## src/rtl/mips_pkg.sv

```systemverilog
// Shared decode definitions: opcodes, functs, ALU/write-back encodings, decoded bundle.
// Used by mips_decode_comb and decoder_control_pipe.
package mips_pkg;

  localparam int INSTR_W = 32;

  localparam logic [5:0] OP_RTYPE = 6'b000000;
  localparam logic [5:0] OP_ADDI  = 6'b001000;
  localparam logic [5:0] OP_SLTI  = 6'b001010;
  localparam logic [5:0] OP_ANDI  = 6'b001100;
  localparam logic [5:0] OP_ORI   = 6'b001101;
  localparam logic [5:0] OP_LW    = 6'b100011;
  localparam logic [5:0] OP_SW    = 6'b101011;
  localparam logic [5:0] OP_BEQ   = 6'b000100;
  localparam logic [5:0] OP_BNE   = 6'b000101;
  localparam logic [5:0] OP_J     = 6'b000010;
  localparam logic [5:0] OP_JAL   = 6'b000011;

  localparam logic [5:0] FN_ADD = 6'b100000;
  localparam logic [5:0] FN_SUB = 6'b100010;
  localparam logic [5:0] FN_AND = 6'b100100;
  localparam logic [5:0] FN_OR  = 6'b100101;
  localparam logic [5:0] FN_SLT = 6'b101010;
  localparam logic [5:0] FN_SLL = 6'b000000;
  localparam logic [5:0] FN_SRL = 6'b000010;

  localparam logic [3:0] ALU_AND = 4'b0000;
  localparam logic [3:0] ALU_OR  = 4'b0001;
  localparam logic [3:0] ALU_ADD = 4'b0010;
  localparam logic [3:0] ALU_SUB = 4'b0110;
  localparam logic [3:0] ALU_SLT = 4'b0111;
  localparam logic [3:0] ALU_SLL = 4'b1000;
  localparam logic [3:0] ALU_SRL = 4'b1001;

  localparam logic [1:0] WB_ALU = 2'b00;
  localparam logic [1:0] WB_MEM = 2'b01;
  localparam logic [1:0] WB_PC4 = 2'b10;

  localparam logic [4:0] LINK_REG = 5'd31;

  typedef struct packed {
    logic        reg_dst;
    logic        jump;
    logic        branch;
    logic        branch_ne;
    logic        mem_read;
    logic        mem_write;
    logic        alu_src;
    logic        reg_write;
    logic        select_shamt;
    logic [1:0]  mem_to_reg;
    logic [3:0]  alu_ctrl;
    logic [31:0] imm;
    logic [4:0]  rs;
    logic [4:0]  rt;
    logic [4:0]  rd;
    logic [4:0]  shamt;
    logic [25:0] jump_address;
    logic        illegal;
  } bundle_t;

endpackage

```

## src/rtl/mips_decode_comb.sv

```systemverilog
// Purely combinational instruction word to control bundle decode.
// DECODER_ILLEGAL_TRAP_EN: unsupported encodings flag illegal instead of decoding to a NOP.
module mips_decode_comb
  import mips_pkg::*;
(
  input  logic [31:0] instr,
  output bundle_t     bundle
);

  logic [5:0] opcode;
  logic [5:0] funct;
  logic       supported;
  bundle_t    dec;

  assign opcode = instr[31:26];
  assign funct  = instr[5:0];

  always_comb begin
    dec              = '0;
    supported        = 1'b1;
    dec.rs           = instr[25:21];
    dec.rt           = instr[20:16];
    dec.rd           = instr[15:11];
    dec.shamt        = instr[10:6];
    dec.jump_address = instr[25:0];
    dec.imm          = {{16{instr[15]}}, instr[15:0]};

    case (opcode)
      OP_RTYPE: begin
        dec.reg_dst   = 1'b1;
        dec.reg_write = 1'b1;
        case (funct)
          FN_ADD: dec.alu_ctrl = ALU_ADD;
          FN_SUB: dec.alu_ctrl = ALU_SUB;
          FN_AND: dec.alu_ctrl = ALU_AND;
          FN_OR:  dec.alu_ctrl = ALU_OR;
          FN_SLT: dec.alu_ctrl = ALU_SLT;
          FN_SLL: begin
            dec.alu_ctrl     = ALU_SLL;
            dec.select_shamt = 1'b1;
          end
          FN_SRL: begin
            dec.alu_ctrl     = ALU_SRL;
            dec.select_shamt = 1'b1;
          end
          default: supported = 1'b0;
        endcase
      end
      OP_ADDI: begin
        dec.alu_ctrl  = ALU_ADD;
        dec.alu_src   = 1'b1;
        dec.reg_write = 1'b1;
      end
      OP_SLTI: begin
        dec.alu_ctrl  = ALU_SLT;
        dec.alu_src   = 1'b1;
        dec.reg_write = 1'b1;
      end
      OP_ANDI: begin
        dec.alu_ctrl  = ALU_AND;
        dec.alu_src   = 1'b1;
        dec.reg_write = 1'b1;
        dec.imm       = {16'h0000, instr[15:0]};
      end
      OP_ORI: begin
        dec.alu_ctrl  = ALU_OR;
        dec.alu_src   = 1'b1;
        dec.reg_write = 1'b1;
        dec.imm       = {16'h0000, instr[15:0]};
      end
      OP_LW: begin
        dec.mem_read   = 1'b1;
        dec.mem_to_reg = WB_MEM;
        dec.alu_src    = 1'b1;
        dec.reg_write  = 1'b1;
        dec.alu_ctrl   = ALU_ADD;
      end
      OP_SW: begin
        dec.mem_write = 1'b1;
        dec.alu_src   = 1'b1;
        dec.alu_ctrl  = ALU_ADD;
      end
      OP_BEQ: begin
        dec.branch   = 1'b1;
        dec.alu_ctrl = ALU_SUB;
      end
      OP_BNE: begin
        dec.branch    = 1'b1;
        dec.branch_ne = 1'b1;
        dec.alu_ctrl  = ALU_SUB;
      end
      OP_J: dec.jump = 1'b1;
      OP_JAL: begin
        dec.jump       = 1'b1;
        dec.reg_write  = 1'b1;
        dec.mem_to_reg = WB_PC4;
        dec.rd         = LINK_REG;
      end
      default: supported = 1'b0;
    endcase
  end

  // Unsupported encodings never carry enables; the trap build only adds the flag.
  always_comb begin
    bundle = dec;
    if (!supported) begin
      bundle = '0;
`ifdef DECODER_ILLEGAL_TRAP_EN
      bundle.illegal = 1'b1;
`endif
    end
  end

endmodule

```

## src/rtl/decoder_control_pipe.sv

```systemverilog
// Decoder front end with a DEPTH-entry in-order queue of control bundles and valid/ready on both sides.
// DECODER_ILLEGAL_TRAP_EN (see mips_decode_comb) selects trapping of unsupported encodings.
module decoder_control_pipe
  import mips_pkg::*;
#(
  parameter  int XLEN       = 32,
  parameter  int DEPTH      = 2,
  parameter  int ALU_CTRL_W = 4,
  localparam int CNT_W      = $clog2(DEPTH + 1)
) (
  input  logic                  clk,
  input  logic                  rst,
  input  logic                  flush,
  input  logic                  in_valid,
  output logic                  in_ready,
  input  logic [XLEN-1:0]       instr,
  output logic                  out_valid,
  input  logic                  out_ready,
  output logic                  RegDst,
  output logic                  Jump,
  output logic                  Branch,
  output logic                  BranchNE,
  output logic                  MemRead,
  output logic                  MemWrite,
  output logic                  ALUSrc,
  output logic                  RegWrite,
  output logic                  select_shamt,
  output logic [1:0]            MemtoReg,
  output logic [ALU_CTRL_W-1:0] ALU_Control,
  output logic [XLEN-1:0]       imm_extended,
  output logic [4:0]            rs,
  output logic [4:0]            rt,
  output logic [4:0]            rd,
  output logic [4:0]            shamt,
  output logic [25:0]           jump_address,
  output logic                  illegal,
  output logic                  decoder_done,
  output logic [CNT_W-1:0]      count
);

  localparam int PTR_W = (DEPTH > 1) ? $clog2(DEPTH) : 1;

  bundle_t          dec;
  bundle_t          mem [DEPTH];
  bundle_t          head;
  logic [PTR_W-1:0] rd_ptr;
  logic [PTR_W-1:0] wr_ptr;
  logic [CNT_W-1:0] cnt;
  logic             done;
  logic             push;
  logic             pop;

  function automatic logic [PTR_W-1:0] ptr_inc(input logic [PTR_W-1:0] p);
    return (p == PTR_W'(DEPTH - 1)) ? '0 : p + 1'b1;
  endfunction

  mips_decode_comb u_decode (
    .instr  (instr[31:0]),
    .bundle (dec)
  );

  assign in_ready  = (cnt < CNT_W'(DEPTH));
  assign out_valid = (cnt != '0);
  assign push      = in_valid && in_ready;
  assign pop       = out_valid && out_ready;

  always_ff @(posedge clk) begin
    if (rst) begin
      rd_ptr <= '0;
      wr_ptr <= '0;
      cnt    <= '0;
      done   <= 1'b0;
      for (int i = 0; i < DEPTH; i++) mem[i] <= '0;
    end else if (flush) begin
      // Flushed entries are discarded silently, so no done pulse either.
      rd_ptr <= '0;
      wr_ptr <= '0;
      cnt    <= '0;
      done   <= 1'b0;
    end else begin
      if (push) begin
        mem[wr_ptr] <= dec;
        wr_ptr      <= ptr_inc(wr_ptr);
      end
      if (pop) rd_ptr <= ptr_inc(rd_ptr);
      case ({push, pop})
        2'b10:   cnt <= cnt + 1'b1;
        2'b01:   cnt <= cnt - 1'b1;
        default: cnt <= cnt;
      endcase
      done <= pop;
    end
  end

  assign head = out_valid ? mem[rd_ptr] : '0;

  assign RegDst       = head.reg_dst;
  assign Jump         = head.jump;
  assign Branch       = head.branch;
  assign BranchNE     = head.branch_ne;
  assign MemRead      = head.mem_read;
  assign MemWrite     = head.mem_write;
  assign ALUSrc       = head.alu_src;
  assign RegWrite     = head.reg_write;
  assign select_shamt = head.select_shamt;
  assign MemtoReg     = head.mem_to_reg;
  assign ALU_Control  = ALU_CTRL_W'(head.alu_ctrl);
  assign imm_extended = XLEN'(head.imm);
  assign rs           = head.rs;
  assign rt           = head.rt;
  assign rd           = head.rd;
  assign shamt        = head.shamt;
  assign jump_address = head.jump_address;
  assign illegal      = head.illegal;
  assign decoder_done = done;
  assign count        = cnt;

endmodule
```

## config.mk

```make
export PLATFORM = asap7
export DESIGN_NAME = decoder_control_pipe
export DESIGN_NICKNAME = d
export VERILOG_FILES = /design/src/rtl/mips_pkg.sv /design/src/rtl/mips_decode_comb.sv /design/src/rtl/decoder_control_pipe.sv
export SDC_FILE = /design/constraint.sdc
export NUM_CORES = 1
export LEC_CHECK = 0
export BUFFER_PORTS_ARGS = -buffer_cell BUFx4_ASAP7_75t_R
export CORE_ASPECT_RATIO = 0.8
export CORE_MARGIN = 0.5
export CORE_UTILIZATION = 56
export CORNER = WC
export CTS_CLUSTER_DIAMETER = 20
export DETAILED_ROUTE_END_ITERATION = 10
export PLACE_DENSITY = 0.89
export SLEW_MARGIN = 0
export SYNTH_ARGS = -nofsm -noshare
export SYNTH_HDL_FRONTEND = slang
export SYNTH_SLANG_ARGS = --single-unit
```

## constraint.sdc

```tcl
# times in ps, capacitances in fF
create_clock -name clk -period 570 [get_ports clk]
set_clock_uncertainty 5 [all_clocks]
set_input_delay 57 -clock clk [delete_from_list [all_inputs] [get_ports clk]]
set_output_delay 57 -clock clk [all_outputs]
set_load 2 [all_outputs]
```

Word level (Yosys, flattened, before mapping)
Memories as Yosys holds them, arrays and structs flattened. A register that Yosys moved wholly into a read port is not among the register bits.
Cells that the tools add are included.
{ "word_totals": {"mem_count": 1, "ramBits": 188, "out_inout_bits": 99, "inputBits": 37, "regBits": 5, "elab_cells": 78} }
{ "mem_list": {"columns": ["name", "depth", "width", "read_ports", "rd_ports_with_merged_regs", "wr", "line", "rtl"], "rows": [
  ["mem", 2, 94, 1, 1, 2, "decoder_control_pipe.sv:44", "bundle_t mem [DEPTH];"]
]} }
{ "op_classes": {"n_lt_le_gt_ge": 1, "reduce_logical": 17, "n_addsub": 4, "muxes": 33, "eq_ne": 18} }
{ "ops": {"columns": ["cell", "count"], "rows": [
  ["$mux W94", 3],
  ["$reduce_or A94 Y1", 1],
  ["$eq A6 B6 Y1 const B", 7],
  ["$mux W32", 1],
  ["$eq A6 B4 Y1 const B", 4],
  ["$pmux W4 S6", 1],
  ["$mux W1", 23],
  ["$pmux W4 S5", 1],
  ["$eq A6 B2 Y1 const B", 3],
  ["$reduce_or A7 Y1", 2],
  ["$eq A6 B3 Y1 const B", 2],
  ["$logic_not A6 Y1", 2],
  ["$reduce_or A10 Y1", 1],
  ["$reduce_or A2 Y1", 5],
  ["$pmux W2 S2", 2],
  ["$reduce_or A6 Y1", 1],
  ["$mux W5", 1],
  ["$reduce_bool A2 Y1", 2],
  ["$reduce_or A3 Y1", 1],
  ["$add A1 B1 Y1 const B", 2],
  ["$add A2 B1 Y2 const B", 1],
  ["$eq A2 B1 Y1 const B", 1],
  ["$eq A2 B2 Y1 const B", 1],
  ["$logic_and A1 B1 Y1", 2],
  ["3 further kinds", 3]
]} }

Logic depth before layout (Yosys ltp)
Gate-level depths: netlist of the first run.
{ "depth": {"ltp_word": 8, "depth_mapped": 9, "mapped_depth_nobuf": 5} }

Cells and area by module
A second synthesis of the first run with hierarchy kept.
{ "hier_totals": {"hier_cells": 1444, "hier_area_um2": 165.381} }
{ "by_module_without_submodules": {"columns": ["module", "seq_area_each_um2", "area_each_um2", "n_inst", "cells_each"], "rows": [
  ["decoder_control_pipe", 56.570, 153.090, 1, 1296],
  ["mips_decode_comb", 0.000, 12.291, 1, 148]
]} }

Worst setup path after synthesis of the first run
OpenSTA, ideal clock, no wires.
{ "synth_path": {"kind": "input to register", "start": "in instr[30]", "end": "mem mem[1][32] (netlist bit)", "t_required_ps": 537.7, "path_buffers": 4, "arrival_time_ps": 443.0, "path_stages": 9, "slack_ps": 94.6, "path_cell_list": "BUFx3 -> OR4x1 -> OR4x1 -> AO21x2 -> NAND3x2 -> BUFx6f -> BUFx6f -> AO32x1 -> BUFx3"} }
{ "synth_lines": {"columns": ["item", "line", "rtl"], "rows": [
  ["from (decl)", "decoder_control_pipe.sv:16", "input logic [XLEN-1:0] instr,"],
  ["to (decl)", "decoder_control_pipe.sv:44", null]
]} }

Worst setup path after layout of the first run
{ "layout_path": {"start": "reg cnt[1] (netlist: count[1])", "end": "out rs[0]"} }
{ "layout_between": {"elab_chain_cells": 2} }
{ "layout_rtl": {"columns": ["item", "line", "rtl"], "rows": [
  ["from (decl)", "decoder_control_pipe.sv:48", "logic [CNT_W-1:0] cnt;"],
  ["from (signal assigned)", "decoder_control_pipe.sv:87", "2'b10: cnt <= cnt + 1'b1;"],
  ["from (signal assigned)", "decoder_control_pipe.sv:88", "2'b01: cnt <= cnt - 1'b1;"],
  ["from (signal assigned)", "decoder_control_pipe.sv:89", "default: cnt <= cnt;"],
  ["$reduce_bool A2 Y1", "decoder_control_pipe.sv:63", "assign out_valid = (cnt != '0);"],
  ["$mux W94", "decoder_control_pipe.sv:95", "assign head = out_valid ? mem[rd_ptr] : '0;"],
  ["to (decl)", "decoder_control_pipe.sv:31", "output logic [4:0] rs,"]
]} }
No other way between the ends.

==> flow_metrics.tcl, run 1 <==
set metrics [dict create \
    outcome "finished clean" \
    crit_required_ps 508 \
    worst_setup_path_end_kind "output pin" \
    areaGrowthSynthToFinish_pct 6.17 \
    dp_slack_ps 57.5 \
    wl_m2_um 474 \
    synthSimpleGateAreaFrac 0.130 \
    relSlewSlack 0.382 \
    synth-seq-cells 96 \
    period_needed_ps 545 \
    cts_tree "built" \
    max_freq_mhz 1840 \
    insertion_delay_ps 95 \
    min_period_over_period 0.956 \
    hpwl_um 997 \
    whs_ps 8.21 \
    yosys-top-cells-count "163 x BUFx2, 96 x DFFHQNx1, 93 x INVx1" \
    r2r_start "count[1]" \
    fin_util 0.602 \
    yosys-top-cells-area "DFFHQNx1 36%, BUFx2 15%, AO32x1 9.6%, OA211x2 6.7%, NAND2x1 5.7%" \
    fin_nets 694 \
    grt_max_degree 39 \
    hp-start "instr[1]" \
    ys_seq_area_frac 0.356 \
    synth.avg_cell_area_um2 0.115 \
    die_h_um 11.6 \
    ir_drop_mv 1.37 \
    stdcell_count 739 \
    cap_violations 0 \
    dieWidth_um 14.2 \
    drtAntennaViolNets 0 \
    min_to "mem[1][48]" \
    vias 5427 \
    start_util 0.567 \
    cp_max_fo 28 \
    clk_path_buf_depth 2 \
    firstDrtPassIters 4 \
    grt.overflow.total 0 \
    p_per_area_nw_per_um2 3510 \
    wl_um 1410 \
    whs_path_depth 2 \
    r2r_cells 5 \
    placed_cell_area_um2 79.9 \
    wl_per_cell_um 1.91 \
    drcViolationCount 0 \
    finalHoldViolCount 0 \
    num_rows 39 \
    path_clk_slew_ps 40 \
    grtUsageTotal 0.105 \
    yosysWarnings 1 \
    clkSinkCount 96 \
    place.gp.congestion 0.573 \
    grt_pass1_wl_um 2240 \
    numPortBuffers 134 \
    arrival_ps 483 \
    cts_made_buffers 9 \
    setup_ws_ps 25.2 \
    wl_m4_um 193 \
    yosys.area_share.xor_xnor 0.00408 \
    synth.top_cell.area_share 0.356 \
    synth_comb_area_leader "buffers and inverters" \
    synth.cell_area_um2 78.6 \
    yosys.area.top_type "DFFHQNx1" \
    cts_root_buffer "BUFx4" \
    synth_top_flop_cell "DFFHQNx1" \
    worstReg2RegEnd "mem[0][86]" \
    wl_m3_um 690 \
    io_pins 136 \
    synthAdderAreaFrac 0 \
    synth.distinct_cells 30 \
    fp.dieArea_um2 165 \
    syn_nets 719 \
    antenna_cells 0 \
    drtIter0Drc 142 \
    hp-class "in -> reg" \
    avgViaCountPerCell 7.34 \
    drive_above_1_share 0.396 \
    htreeDepth 3 \
    grt_pass1_vias 5034 \
    fin_area_um2 83.5 \
    fin_tns_setup_ps 0 \
    dp_cells 701 \
    finalPower_uw 293 \
    setup_viol 0 \
    synth.most_common_cell "BUFx2" \
    critPathLaunchType "register" \
    crit_type "reg -> out" \
    rsz0062_at_grt "no" \
    drv_slew 0 \
    synth_compound_area_frac 0.253 \
    synth_async_sr_flop_share 0 \
    worst_pin_slew_ps 198 \
    r2r_slack_ps 155 \
    syn-instance-count 682 \
    core_um2 139 \
    post_cts.repair.setup_buffers 0 \
    p_leak_nw 1340 \
]
logic make-up (layout without fill, tap and decap cells):
| group | Yosys count | in the layout |
|---|---|---|
| simple gates | 110 | 110 |
| buf+inv | 301 | 280 |
| flops | 96 | 96 |
| other cells | 1 | 1 |
| xor+xnor | 2 | 2 |
| compound gates | 172 | 172 |
layout by cell type, fill, tap and decap left out, drive strengths merged, types with 2 or more instances in the layout:
cell    instances
BUF           186
AO32           65
NAND2          51
OR3            19
OAI21          26
OA211          45
OA21           16
AOI21           4
DFFHQN         96
NOR2           11
AND3            4
AO22            3
INV            94
AO31            2
OR4             8
OR5             3
NOR3            2
AND2            6
AO21           10
AND4            3
where the power goes:
| group | leakage, nW | internal, mW | switching [mW] | total (mW) |
|---|---|---|---|---|
| Sequential | 244 | 0.159 | 0.00203 | 0.162 |
| Combinational | 1060 | 0.0162 | 0.0185 | 0.0357 |
| Clock | 33.8 | 0.0474 | 0.0480 | 0.0954 |
| Total | 1340 | 0.223 | 0.0685 | 0.293 |
critical path: stages, from the launching register on:
cell      delay, ps
DFFHQNx1        120
NAND2x1          77
BUFx3            81
OA211x2          62
BUFx4            41
state kept, by name, indices dropped and copies added (netlist names), named ones only:
name          cells
mem              90
count             2
decoder_done      1
rd_ptr            1
wr_ptr            1
cell type report:
type	count	area, µm²
fill	675	55.2
multi-input combinational	284	30.4
sequential	96	28.0
timing repair buffer	172	16.8
inverter	93	4.07
tap	78	2.27
clock buffer	14	1.82
clock inverter	1	0.0729
tie	1	0.0437
how the worst max path moves through the flow:
stage               from               end  slack, ps  cells past startpoint
2_1_floorplan  instr[30]        mem[1][32]         95                      9
6_report        count[1]             rs[0]         25                      4
5_1_grt         count[1]  jump_address[19]          5                      4
4_1_cts         count[1]             rt[3]         23                      4
3_3_place_gp   instr[30]        mem[1][34]         63                      7
3_5_place_dp   instr[30]        mem[1][55]         57                      7
per-layer routing:
layer / GRT usage / vias up / share of wire
M1: - / 2107 / -
M2: 0.235 / 2812 / 0.34
M3: 0.212 / 423 / 0.49
M4: 0.0365 / 85 / 0.14
M5: 0.0299 / 0 / 0.036
M6: 0 / 0 / 0
M7: 0 / - / 0
timing repair:
| item | in CTS | in global routing |
|---|---|---|
| hold buffers | 18 | 5 |
| setup endpoints to repair | 0 | 0 |
| endpoints found under the hold margin | 33 | 8 |
| gates resized for setup | 0 | 0 |
(Power assumes the default switching activity.)
==> inputs of run 2 (changes only) <==
==> constraint.sdc (replaced) <==
# times in ps, capacitances in fF
create_clock -name clk -period 570 [get_ports clk]
set_clock_uncertainty 5 [all_clocks]
set_input_delay 57 -clock clk [delete_from_list [all_inputs] [get_ports clk]]
set_output_delay 57 -clock clk [all_outputs]
set_load 10 [all_outputs]
==> run 2 against run 1 <==
- critical path depth is the same
- worst setup slack better by 5.8 ps
- first-iteration DRC count shrank 7.0%
- via count rose by 1.5%
- clock power fell by 2.3%
- cell count shrank 0.14%
- critical path type unchanged
- sequential share of layout area is 0.064 points higher
- combinational power up 11%
==> flow_metrics.tcl, run 2 (synthesis results as in run 1) <==
set metrics [dict create \
    p_leak_nw 1330 \
    wl_per_cell_um 1.92 \
    hpwl_um 969 \
    ir_drop_mv 1.50 \
    vias 5506 \
    drtIter0Drc 132 \
    fin_util 0.601 \
    grt.overflow.total 0 \
    core_um2 139 \
    p_per_area_nw_per_um2 3530 \
    final_cell_mix "143 x BUFx4, 94 x DFFHQNx1, 93 x INVx1" \
    cap_violations 0 \
    min_period_over_period 0.946 \
    path_clk_slew_ps 41 \
    critPathLaunchType "register" \
    relSlewSlack 0.359 \
    wl_um 1420 \
    worstReg2RegEnd "mem[1][79]" \
    drtAntennaViolNets 0 \
    r2r_cells 4 \
    fp.dieArea_um2 165 \
    cts_made_buffers 9 \
    grt_pass1_vias 5001 \
    insertion_delay_ps 95 \
    critical_path.endpoint "shamt[4]" \
    slowest_delay_ps 124 \
    crit_path_top_delay_cell "DFFHQNx2" \
    multi_input_area_um2 30.4 \
    setup_viol 0 \
    htreeDepth 3 \
    r2r_start "count[1]" \
    avgViaCountPerCell 7.46 \
    crit_required_ps 508 \
    final_common_cell "BUFx4" \
    grt_pass1_wl_um 2210 \
    worst_setup_path_end_kind "output pin" \
    die_h_um 11.6 \
    wl_m4_um 182 \
    crit_type "reg -> out" \
    firstDrtPassIters 4 \
    cts_root_buffer "BUFx4" \
    areaGrowthSynthToFinish_pct 6.02 \
    dp_slack_ps 79.1 \
    cp_max_fo 26 \
    place.gp.congestion 0.564 \
    fin_nets 692 \
    wl_m2_um 490 \
    crit_family "buffers and inverters" \
    worst_pin_slew_ps 205 \
    start_util 0.567 \
    drive_above_1_share 0.397 \
    antenna_cells 0 \
    clk_path_buf_depth 2 \
    rsz0062_at_grt "no" \
    finalHoldViolCount 0 \
    wl_m3_um 696 \
    hp-class "in -> reg" \
    outcome "finished clean" \
    cp.depth 4 \
    max_freq_mhz 1860 \
    nFillCells 680 \
    crit_start "count[1]" \
    grtUsageTotal 0.102 \
    register_area_um2 28.0 \
    cp_num_buf_inv 2 \
    drcViolationCount 0 \
    fin_tns_setup_ps 0 \
    dieWidth_um 14.2 \
    largest_register "mem" \
    cts_tree "built" \
    path_cells "NAND2x1 -> BUFx2 -> OA211x2 -> BUFx4" \
    numPortBuffers 134 \
    r2r_slack_ps 173 \
    grt_max_degree 67 \
    io_pins 136 \
    period_needed_ps 539 \
    num_rows 39 \
    arrival_ps 477 \
    largest_register_ffs 90 \
    drv_slew 0 \
    clkSinkCount 96 \
    setup_ws_ps 30.9 \
]
[run 2: layout make-up]
class / count / share of cell area
clock inverters: 3 / 0.00332
multi-input cells: 284 / 0.365
tie cells: 1 / 0.000525
well taps: 78 / 0.0273
repair buffers: 170 / 0.200
clock buffers: 13 / 0.0189
inverters: 93 / 0.0488
flip-flops and latches: 96 / 0.336
[run 2: worst min path at each step]
| stage | endpoint | from | cells past startpoint |
|---|---|---|---|
| final | mem[1][51] | instr[4] | 2 |
| after global routing | mem[1][51] | instr[4] | 2 |
| after CTS | mem[0][61] | instr[14] | 2 |
| after detailed placement | mem[1][84] | mem[1][84] | 2 |
| after global placement | mem[1][90] | mem[1][90] | 2 |
| after floorplan | mem[1][85] | instr[3] | 2 |
[run 2: metal layers]
metal  global-route usage  share of wire  vias up
M1                      -              -     2104
M2                  0.227           0.35     2935
M3                  0.206           0.49      385
M4                 0.0348           0.13       82
M5                 0.0314          0.033        0
M6                      0              0        0
M7                      0              0        -
[run 2: metrics by stage]
stage	instances	total power, mW	hold slack [ps]	area [µm²]
final	738	0.294	6.35	83.4
after global routing	738	0.301	0.0140	83.4
after CTS	730	0.294	0.300	82.7
after detailed placement	698	0.206	89.0	79.7
after global placement	698	0.205	88.2	79.7
after floorplan	682	0.199	80.2	78.7
[run 2: worst register-to-register path, stage by stage (launching register included)]
cell and delay (ps):
DFFHQNx2 124, NAND2x1 56, OR4x1 39, BUFx2 85, OA21x2 68
[run 2: where the power goes]
group | switching, mW | internal [mW] | leakage [nW]
Combinational | 0.0227 | 0.0159 | 1060
Sequential | 0.00198 | 0.159 | 245
Clock | 0.0507 | 0.0424 | 32.2
Total | 0.0754 | 0.218 | 1330
[run 2: what timing repair did]
action,4_1_cts,5_1_grt
endpoints found under the hold margin,28,14
resized for setup,0,0
setup endpoints to repair,0,11
setup buffers,0,1
hold buffers,16,7
==> inputs of run 3 (changes only) <==
--- a/config.mk
+++ b/config.mk
@@ -5,6 +5,7 @@
 export SDC_FILE = /design/constraint.sdc
 export NUM_CORES = 1
 export LEC_CHECK = 0
+export ABC_AREA = 1
 export BUFFER_PORTS_ARGS = -buffer_cell BUFx4_ASAP7_75t_R
 export CORE_ASPECT_RATIO = 0.8
 export CORE_MARGIN = 0.5
@@ -12,7 +13,7 @@
 export CORNER = WC
 export CTS_CLUSTER_DIAMETER = 20
 export DETAILED_ROUTE_END_ITERATION = 10
-export PLACE_DENSITY = 0.89
+export PLACE_DENSITY = 0.88
 export SLEW_MARGIN = 0
 export SYNTH_ARGS = -nofsm -noshare
 export SYNTH_HDL_FRONTEND = slang
==> run 3 against run 2 <==
- power is 3.1% higher
- core utilization is 4.4 points higher
- synthesized cell count is 0.44% higher
- clock-buffer cell count is 3 higher
- sequential cell count stayed put
- synthesized area is 4.5% higher
- die area is 4.2% higher
- largest power group unchanged
- critical path depth stayed put
- register-to-register slack worse by 64 ps
- via count is 3.5% higher
==> flow_metrics.tcl, run 3 <==
set metrics [dict create \
    fin_nets 761 \
    syn-instance-count 685 \
    finalHoldViolCount 0 \
    fin_util 0.645 \
    grt.overflow.total 0 \
    avgViaCountPerCell 7.06 \
    worst_setup_path_end_kind "output pin" \
    drtIter0Drc 125 \
    nFillCells 709 \
    final_cell_mix "143 x BUFx4, 104 x OAI21x1, 95 x NAND2x1" \
    hpwl_um 1090 \
    rsz0062_at_grt "no" \
    multi_input_area_um2 38.6 \
    fin_tns_setup_ps 0 \
    place.gp.congestion 0.566 \
    synth.distinct_cells 31 \
    start_util 0.578 \
    clkSinkCount 96 \
    wl_um 1580 \
    drv_slew 0 \
    synth.cell_area_um2 82.2 \
    cts_tree "built" \
    max_freq_mhz 1850 \
    p_leak_nw 1460 \
    yosys-top-cells-area "DFFHQNx1 34%, OAI21x1 15%, BUFx2 12%, NAND2x1 10%, OA211x2 6.5%" \
    dieWidth_um 14.5 \
    largest_register "mem" \
    path_clk_slew_ps 39 \
    drcViolationCount 0 \
    ys_seq_area_frac 0.340 \
    grtUsageTotal 0.112 \
    wl_per_cell_um 1.96 \
    synth.top_cell.area_share 0.340 \
    clk_path_buf_depth 2 \
    syn_nets 722 \
    grt_pass1_vias 5405 \
    critPathLaunchType "register" \
    antenna_cells 0 \
    worst_pin_slew_ps 247 \
    largest_register_ffs 90 \
    crit_required_ps 508 \
    cap_violations 0 \
    yosys.area.top_type "DFFHQNx1" \
    synth.most_common_cell "BUFx2" \
    cts_root_buffer "BUFx4" \
    htreeDepth 3 \
    firstDrtPassIters 4 \
    vias 5700 \
    ir_drop_mv 1.86 \
    synth-seq-cells 96 \
    grt_pass1_wl_um 2490 \
    setup_viol 0 \
    yosys-top-cells-count "135 x BUFx2, 104 x OAI21x1, 96 x DFFHQNx1" \
    areaGrowthSynthToFinish_pct 11.5 \
    drtAntennaViolNets 0 \
    numPortBuffers 134 \
    crit_type "reg -> out" \
    outcome "finished clean" \
    core_um2 142 \
    die_h_um 11.8 \
    period_needed_ps 539 \
    num_rows 39 \
    synth_async_sr_flop_share 0 \
    hp-class "in -> reg" \
    min_period_over_period 0.946 \
    yosysWarnings 1 \
    synth_top_flop_cell "DFFHQNx1" \
    drive_above_1_share 0.368 \
    fp.dieArea_um2 172 \
    synth.avg_cell_area_um2 0.120 \
    cp_max_fo 30 \
    register_area_um2 28.0 \
    grt_max_degree 38 \
    arrival_ps 477 \
    insertion_delay_ps 95 \
    relSlewSlack 0.227 \
    io_pins 136 \
    final_common_cell "BUFx4" \
    p_per_area_nw_per_um2 3310 \
    r2r_slack_ps 109 \
    cts_made_buffers 9 \
]
-- run 3: changes by cell type after synthesis, moves of 8 or more --
cell,previous run,this run
BUFx2,163,135
OR4x1,8,0
NOR2x2,0,10
BUFx3,40,3
OAI21x1,26,104
OR3x1,19,40
AO32x1,65,8
OA21x2,16,3
NAND2x1,51,95
INVx1,93,71
-- run 3: path summary, 6_finish.rpt --
path,start,endpoint,depth (start not counted)
worst max-delay path,register,rt[3],4
worst min-delay path,in_valid,count[1],3
worst max register to register,count[1],mem[1][59],6
worst min register to register,mem[1][81],mem[1][81],1
-- run 3: final cells by class --
| class | instances | share of cell area |
|---|---|---|
| tap | 78 | 0.0248 |
| multi-input combinational | 364 | 0.422 |
| timing repair buffer | 175 | 0.187 |
| sequential | 96 | 0.306 |
| inverter | 77 | 0.0379 |
| clock buffer | 16 | 0.0224 |
| tie | 1 | 0.000477 |
-- run 3: stage by stage --
step / power [mW] / area, µm² / setup slack [ps] / cells / hold WS [ps]
final: 0.304 / 91.7 / 30.5 / 807 / 15.2
after CTS: 0.304 / 91.5 / 9.88 / 806 / 12.8
after floorplan: 0.198 / 82.2 / 12.9 / 685 / 57.0
after global routing: 0.311 / 91.7 / 14.3 / 807 / 8.25
after global placement: 0.206 / 87.5 / 118 / 763 / 71.6
after detailed placement: 0.207 / 87.5 / 111 / 763 / 72.4
-- run 3: cells by family after synthesis --
| group | count (synthesis) | share of synthesized area |
|---|---|---|
| compound gates | 185 | 0.261 |
| flops | 96 | 0.340 |
| buf+inv | 224 | 0.189 |
| other cells | 1 | 0.000532 |
| xor+xnor | 1 | 0.00195 |
| simple gates | 178 | 0.207 |
-- run 3: repair_timing --
| action | in CTS | in global routing |
|---|---|---|
| setup buffers | 0 | 1 |
| resized for setup | 0 | 2 |
| hold endpoints to repair | 51 | 0 |
| hold buffers | 27 | 0 |
| setup endpoints to repair | 0 | 41 |
-- run 3: critical path, cell delays in order (launching register included) --
cell	delay [ps]
DFFHQNx3	151
BUFx6f	71
NAND2x1	21
OA211x2	63
BUFx4	59
-- run 3: per-layer routing --
| layer | vias up | part of all wire | track usage | wire, µm |
|---|---|---|---|---|
| M1 | 2226 | - | - | - |
| M2 | 3002 | 0.35 | 0.260 | 559 |
| M3 | 411 | 0.49 | 0.224 | 775 |
| M4 | 61 | 0.13 | 0.0397 | 208 |
| M5 | 0 | 0.025 | 0.0232 | 39 |
| M6 | 0 | 0 | 0 | 0 |
| M7 | - | 0 | 0 | 0 |
-- run 3: power by group --
group / total, mW / switching (mW) / leakage [nW] / internal, mW
Combinational: 0.0432 / 0.0266 / 1180 / 0.0154
Sequential: 0.160 / 0.00110 / 243 / 0.158
Clock: 0.101 / 0.0490 / 36.5 / 0.0518
